$ cat src/rtl/skew_feeder_pkg.sv
// Shared types and default sizes for the skew feeder and its row buffers.
// Latency: n/a (types and constants only).
// Backpressure: n/a.
package skew_feeder_pkg;

    typedef enum logic [1:0] {
        IDLE = 2'd0,
        RUN  = 2'd1,
        DONE = 2'd2
    } feeder_state_e;

    // Data width shared with the row buffers feeding this block.
    localparam int DEF_DWIDTH = 16;
    localparam int DEF_ROWS   = 4;
    localparam int DEF_LEN_W  = 8;

endpackage

$ cat src/rtl/skew_feeder_if.sv
// Read side of the row buffers: per-row pop strobe, empty flag and data word.
// Latency: dout is combinational at the buffer read pointer; the popped word is visible in the pop cycle.
// Backpressure: the consumer never pops a row whose empty flag is set.
interface skew_feeder_if
    import skew_feeder_pkg::*;
#(
    parameter int ROWS   = DEF_ROWS,
    parameter int DWIDTH = DEF_DWIDTH
);
    logic [ROWS-1:0]        buf_empty;
    logic [ROWS*DWIDTH-1:0] buf_dout;
    logic [ROWS-1:0]        buf_rd_en;

    // Feeder side: pops the buffers.
    modport master (
        output buf_rd_en,
        input  buf_empty,
        input  buf_dout
    );

    // Buffer side: presents data and empty flags.
    modport slave (
        input  buf_rd_en,
        output buf_empty,
        output buf_dout
    );
endinterface

$ cat src/rtl/skew_feeder_lane.sv
// One array row: active-window compare for this row index plus the output data/valid register.
// Latency: 1 cycle from pop to arr_valid/arr_data.
// Backpressure: a global stall suppresses the pop and drives a zero/invalid beat next cycle.
module feeder_lane #(
    parameter int DWIDTH = 16,
    parameter int TW     = 12,
    parameter int IDX    = 0
) (
    input  logic              clk,
    input  logic              rstn,
    input  logic              run,
    input  logic [TW-1:0]     t,
    input  logic [TW-1:0]     len_ext,
    input  logic              stall,
    input  logic [DWIDTH-1:0] dout,
    output logic              active,
    output logic              rd_en,
    output logic [DWIDTH-1:0] arr_data,
    output logic              arr_valid
);
    localparam logic [TW-1:0] IDX_T = TW'(IDX);

    logic [DWIDTH-1:0] arr_data_q, arr_data_d;
    logic              arr_valid_q, arr_valid_d;

    // Row is inside its skewed window: starts IDX cycles late, lasts len_q words.
    always_comb begin
        active = run && (t >= IDX_T) && (t < IDX_T + len_ext);
        rd_en  = active & ~stall;
    end

    // Zero-pad outside the active window so the array sees clean data.
    always_comb begin
        arr_valid_d = rd_en;
        arr_data_d  = rd_en ? dout : '0;
    end

    // Output register toward the array.
    always_ff @(posedge clk) begin
        if (rstn) begin
            arr_valid_q <= 1'b0;
            arr_data_q  <= '0;
        end else begin
            arr_valid_q <= arr_valid_d;
            arr_data_q  <= arr_data_d;
        end
    end

    assign arr_valid = arr_valid_q;
    assign arr_data  = arr_data_q;
endmodule

$ cat src/rtl/skew_feeder.sv
// Drains ROWS row buffers into the array west edge with row i delayed i cycles; optional stall counter under SKEW_FEEDER_STALL_CNT_EN.
// Latency: word reaches the array 1 cycle after its pop; an unstalled pass runs len+ROWS-1 cycles, then a 1-cycle done.
// Backpressure: any active row whose buffer is empty freezes the whole skew (t holds, no pops).
module skew_feeder
    import skew_feeder_pkg::*;
#(
    parameter int ROWS   = DEF_ROWS,
    parameter int DWIDTH = DEF_DWIDTH,
    parameter int LEN_W  = DEF_LEN_W
) (
    input  logic                   clk,
    input  logic                   rstn,
    input  logic                   start,
    input  logic [LEN_W-1:0]       len,
    skew_feeder_if.master          buf_if,
    output logic [ROWS*DWIDTH-1:0] arr_data,
    output logic [ROWS-1:0]        arr_valid,
    output logic                   busy,
    output logic                   done
`ifdef SKEW_FEEDER_STALL_CNT_EN
    ,
    output logic [15:0]            stall_cnt
`endif
);
    // Wide enough for len_q + ROWS - 2 without wrapping.
    localparam int TW = LEN_W + $clog2(ROWS) + 1;

    feeder_state_e    state_q, state_d;
    logic [TW-1:0]    t_q, t_d;
    logic [LEN_W-1:0] len_q, len_d;
    logic [TW-1:0]    len_ext;
    logic [TW-1:0]    last_t;
    logic [ROWS-1:0]  active;
    logic [ROWS-1:0]  rd_en;
    logic             run;
    logic             stall;

    assign len_ext = TW'(len_q);
    assign last_t  = len_ext + TW'(ROWS - 2);
    assign run     = (state_q == RUN);

    // One empty active row holds every row so the diagonal stays aligned.
    assign stall            = |(active & buf_if.buf_empty);
    assign buf_if.buf_rd_en = rd_en;

    for (genvar g = 0; g < ROWS; g++) begin : g_lane
        feeder_lane #(
            .DWIDTH (DWIDTH),
            .TW     (TW),
            .IDX    (g)
        ) u_lane (
            .clk       (clk),
            .rstn      (rstn),
            .run       (run),
            .t         (t_q),
            .len_ext   (len_ext),
            .stall     (stall),
            .dout      (buf_if.buf_dout[g*DWIDTH +: DWIDTH]),
            .active    (active[g]),
            .rd_en     (rd_en[g]),
            .arr_data  (arr_data[g*DWIDTH +: DWIDTH]),
            .arr_valid (arr_valid[g])
        );
    end

    // Pass sequencing: start only accepted in IDLE, t advances only on unstalled cycles.
    always_comb begin
        state_d = state_q;
        t_d     = t_q;
        len_d   = len_q;
        case (state_q)
            IDLE: begin
                if (start) begin
                    if (len != '0) begin
                        len_d   = len;
                        t_d     = '0;
                        state_d = RUN;
                    end else begin
                        state_d = DONE;
                    end
                end
            end
            RUN: begin
                if (!stall) begin
                    if (t_q == last_t) begin
                        state_d = DONE;
                    end else begin
                        t_d = t_q + TW'(1);
                    end
                end
            end
            DONE: begin
                state_d = IDLE;
            end
            default: begin
                state_d = IDLE;
            end
        endcase
    end

    // State, time index and sampled length.
    always_ff @(posedge clk) begin
        if (rstn) begin
            state_q <= IDLE;
            t_q     <= '0;
            len_q   <= '0;
        end else begin
            state_q <= state_d;
            t_q     <= t_d;
            len_q   <= len_d;
        end
    end

    assign busy = (state_q != IDLE);
    assign done = (state_q == DONE);

`ifdef SKEW_FEEDER_STALL_CNT_EN
    logic [15:0] stall_cnt_q, stall_cnt_d;

    // Saturating count of frozen RUN cycles, cleared when a pass is accepted.
    always_comb begin
        stall_cnt_d = stall_cnt_q;
        if ((state_q == IDLE) && start) begin
            stall_cnt_d = '0;
        end else if (run && stall && (stall_cnt_q != 16'hFFFF)) begin
            stall_cnt_d = stall_cnt_q + 16'd1;
        end
    end

    // Stall counter register.
    always_ff @(posedge clk) begin
        if (rstn) begin
            stall_cnt_q <= '0;
        end else begin
            stall_cnt_q <= stall_cnt_d;
        end
    end

    assign stall_cnt = stall_cnt_q;
`endif
endmodule

$ cat src/flat_wrapper.sv
// flat-port wrapper written by rule: the top's interface ports become plain ports
module skew_feeder_flat import skew_feeder_pkg::*;
#(
    parameter int ROWS   = DEF_ROWS,
    parameter int DWIDTH = DEF_DWIDTH,
    parameter int LEN_W  = DEF_LEN_W
)
  (clk, rstn, start, len, arr_data, arr_valid, busy, done, buf_if_buf_rd_en, buf_if_buf_empty, buf_if_buf_dout);
  skew_feeder_if #(.ROWS(ROWS), .DWIDTH(DWIDTH)) buf_if_i ();
  input  logic clk;
  input  logic rstn;
  input  logic start;
  input  logic [LEN_W-1:0] len;
  output logic [ROWS*DWIDTH-1:0] arr_data;
  output logic [ROWS-1:0] arr_valid;
  output logic busy;
  output logic done;
  output wire logic [$bits(buf_if_i.buf_rd_en)-1:0] buf_if_buf_rd_en;
  input wire logic [$bits(buf_if_i.buf_empty)-1:0] buf_if_buf_empty;
  input wire logic [$bits(buf_if_i.buf_dout)-1:0] buf_if_buf_dout;
  assign buf_if_buf_rd_en = buf_if_i.buf_rd_en;
  assign buf_if_i.buf_empty = buf_if_buf_empty;
  assign buf_if_i.buf_dout = buf_if_buf_dout;
  skew_feeder #(.ROWS(ROWS), .DWIDTH(DWIDTH), .LEN_W(LEN_W)) u_core (.clk(clk), .rstn(rstn), .start(start), .len(len), .buf_if(buf_if_i), .arr_data(arr_data), .arr_valid(arr_valid), .busy(busy), .done(done));
endmodule
$ cat config.mk
export PLATFORM = ihp-sg13g2
export DESIGN_NAME = skew_feeder_flat
export DESIGN_NICKNAME = d
export VERILOG_FILES = /design/src/rtl/skew_feeder_pkg.sv /design/src/rtl/skew_feeder_if.sv /design/src/rtl/skew_feeder_lane.sv /design/src/rtl/skew_feeder.sv /design/src/flat_wrapper.sv
export SDC_FILE = /design/constraint.sdc
export NUM_CORES = 1
export LEC_CHECK = 0
export BUFFER_PORTS_ARGS = -buffer_cell sg13g2_buf_1
export CAP_MARGIN = 10
export CELL_PAD_IN_SITES_DETAIL_PLACEMENT = 0
export CELL_PAD_IN_SITES_GLOBAL_PLACEMENT = 1
export CORE_MARGIN = 20
export CORE_UTILIZATION = 40
export DETAILED_ROUTE_END_ITERATION = 7
export HOLD_SLACK_MARGIN = 0.06
export PLACE_DENSITY = 0.81
export SYNTH_ARGS = -nofsm -noshare
export SYNTH_HDL_FRONTEND = slang
export SYNTH_SLANG_ARGS = --single-unit
$ cat constraint.sdc
create_clock -name clk -period 2.81 [get_ports clk]
set_input_delay 0 -clock clk [delete_from_list [all_inputs] [get_ports clk]]
set_output_delay 0 -clock clk [all_outputs]
set_load 0.005 [all_outputs]
==> flow_summary.toml <==
[timing]
slew_headroom_pct = 83.5
finalSetupViolations = 0
setup_tns_ns = 0
min_period_ns = 2.42
rsz0062_at_grt = "no"
setup_slack_ns = 0.386
finalMaxSlewViolations = 0
clock.fmax_ghz = 0.413
period_share_pct = 86.3
hold_viol_final = 0
drv_fanout = 1
skew_ns = 0.0182
whs_ns = 0.0965
worstMarginPinSlew_ns = 0.415

[pwr]
p_leak_nw = 643
p_per_area_mw_per_mm2 = 275
vdd_drop_max_v = 0.00511

[finish]
layout.cells.non_filler = 863
layout.nets = 937
area_delta_synth_final_pct = 39.2
nFillCells = 1135
num_antenna_cells = 0
fin_util_pct = 57.3
layout-drive-gt1-share_pct = 3.13

[die]
rows = 38
dieArea_mm2 = 0.0352
core_area_mm2 = 0.0212
die_w_um = 188
start_util_pct = 41.2
taps = 0
die_height_um = 188
io_pins = 153

[worst_hold_path]
whs_endpoint = "u_core.g_lane[1].u_lane.arr_data[10]"
whs_path_depth = 4
worstHoldPathType = "in -> reg"
hold_start = "rstn"

[cts]
cts_resized = 0
cts_buffers = 17
clock_latency_ns = 0.30
post-cts-setup-buffers = 0
cts_htree_levels = 4
clkTransAtPathRegs_ns = 0.03
cts_tree = "done"
ctsRootBufferMaster = "buf_8"
clockBufferDepth = 2
cts.sinks = 89

[place]
port_buffers = 152
dpl_worst_slack_ns = 0.383
dp_hpwl_um = 16800
place_inst = 764
place_congestion = 0.582

[routing]
viasPerCell = 5.33
wirelength_um = 21700
routed-wl-metal4_um = 492
first_iter_violations = 253
post_drt_wl_per_cell_um = 25.2
antenna_left = 0
num_vias = 4604
firstDrtPassIters = 4
dr_wl_metal3_um = 8750
post-route-drc-count = 0
wl_metal2_um = 12500

[synth]
synthesis.area_mm2 = 0.00872
netlist_top_cells_area = "dfrbpq_1 50%, and2_1 8.1%, nand3_1 3.4%"
synth.most_common_cell = "dfrbpq_1"
synth_top_area_share_pct = 50.0
ys_top_cells_by_count = "89 x dfrbpq_1, 78 x and2_1, 39 x nor2_1, 34 x nand2_1, 33 x nand3_1"
yosysSeqAreaShare_pct = 50.0
ys_ff_latch = 89
synth_top_cell_by_area = "dfrbpq_1"
yosysUniqueCellTypes = 34
avgSynthCellArea_um2 = 16.3
yosys_warnings = 1
postSynthCellCount = 536
synth-main-ff-cell = "dfrbpq_1"

[grt]
grt_pass1_vias = 4659
grtUsageTotal_pct = 8.22
grt_start_max_net_pins = 17
antenna_found_initial = 0
grt_pass1_wl_um = 33100
grt_overflow = 0

[critical_path]
cp-startpoint = "u_core.len_q[1]"
cp-start-kind = "register"
rrSetupSlack_ns = 0.39
worst_ep_arrival_time_ns = 2.59
r2r-start = "u_core.len_q[1]"
end_kind = "register"
cp_max_fo = 8
rr_worst_depth = 11
reg2reg_to = "u_core.g_lane[3].u_lane.arr_data[2]"
crit_type = "reg -> reg"
required_ns = 2.98

[status]
violations = "max-fanout violations"
outcome = "finished, violations left"

[job]
maxCapViolations = 0
logic make-up after synthesis:
kind of cell              after synthesis  synth area share (%)
DFF                                    89                  50.0
other                                   1                0.0833
and+or+nand+nor                       291                  31.0
buffers and inverters                  68                  8.22
AOI/OAI and AO/OA                      78                  9.22
xor gates and xnor gates                9                  1.50
cells in the final DEF, fill, tap and decap left out, drive strengths merged:
| master | netlist | layout |
|---|---|---|
| o21ai | 29 | 29 |
| nor2 | 41 | 41 |
| a22oi | 4 | 4 |
| nand3b | 2 | 2 |
| xnor2 | 8 | 8 |
| or3 | 5 | 5 |
| nor3 | 10 | 10 |
| tiehi | 1 | 89 |
| or2 | 9 | 9 |
| nand2 | 35 | 35 |
| a221oi | 13 | 13 |
| a21oi | 27 | 27 |
| a21o | 5 | 5 |
| xor2 | 1 | 1 |
| nand3 | 33 | 33 |
| and2 | 78 | 78 |
| inv | 16 | 23 |
| nand4 | 12 | 12 |
| and4 | 5 | 5 |
| buf | 52 | 209 |
| dlygate4sd3 | 0 | 75 |
| and3 | 2 | 2 |
| dfrbpq | 89 | 89 |
| nor4 | 17 | 17 |
| nor2b | 20 | 20 |
| nand2b | 18 | 18 |
| or4 | 4 | 4 |
registers in the layout, indices dropped and copies added (netlist names):
signal,count
u_core.g_lane.u_lane.arr_data,64
u_core.g_lane.u_lane.arr_valid,4
u_core.len_q,8
u_core.state_q,2
u_core.t_q,11
metal layers:
layer | GRT usage (%) | vias up | part of all wire, %
Metal5 | 0 | - | 0.11
Metal4 | 0 | 8 | 2.3
Metal2 | 22.3 | 2060 | 57
Metal1 | - | 2437 | -
Metal3 | 11.8 | 99 | 40
worst max-delay path, cell delays in order, from the launching register on:
cell	delay, ns
dfrbpq_1	0.24
buf_1	0.18
nand2_1	0.17
o21ai_1	0.13
a221oi_1	0.13
a221oi_1	0.25
or4_1	0.16
nand4_1	0.13
or3_1	0.25
nor4_2	0.35
buf_1	0.22
and2_1	0.11
how the worst max path moves through the flow:
stage	endpoint	slack, ns	depth (start not counted)
final	u_core.g_lane[3].u_lane.arr_data[2]	0.39	11
after global routing	u_core.g_lane[3].u_lane.arr_data[2]	0.18	11
after CTS	u_core.g_lane[3].u_lane.arr_data[2]	0.38	11
after detailed placement	u_core.g_lane[3].u_lane.arr_data[14]	0.38	11
after global placement	u_core.g_lane[3].u_lane.arr_data[14]	0.44	11
after floorplan	u_core.g_lane[1].u_lane.arr_data[10]	0.95	13
through the flow:
step	area, um2	total power [mW]
3_5_place_dp	10100	2.03
5_1_grt	12100	3.45
6_report	12100	3.34
4_1_cts	12100	3.36
2_1_floorplan	9360	1.97
3_3_place_gp	10100	2.03
where the power goes:
part | switching (mW) | total (mW) | internal (mW)
clock | 0.395 | 1.25 | 0.859
combinational | 0.160 | 0.306 | 0.147
sequential | 0.0177 | 1.78 | 1.76
total | 0.572 | 3.34 | 2.77
final cells by class:
type	count	area, um2	area share [%]
clock inverter	7	38.1	0.314
sequential	89	4360	35.9
multi-input combinational	378	3630	29.9
tie	89	646	5.32
clock buffer	17	749	6.18
inverter	16	87.1	0.718
timing repair buffer	267	2620	21.6
repair_timing:
action / in CTS / in global routing
hold endpoints to repair: 73 / 0
endpoints found under the setup margin: 0 / 0
hold buffers: 75 / 0
Note: power is estimated with default switching activity, not from simulation.
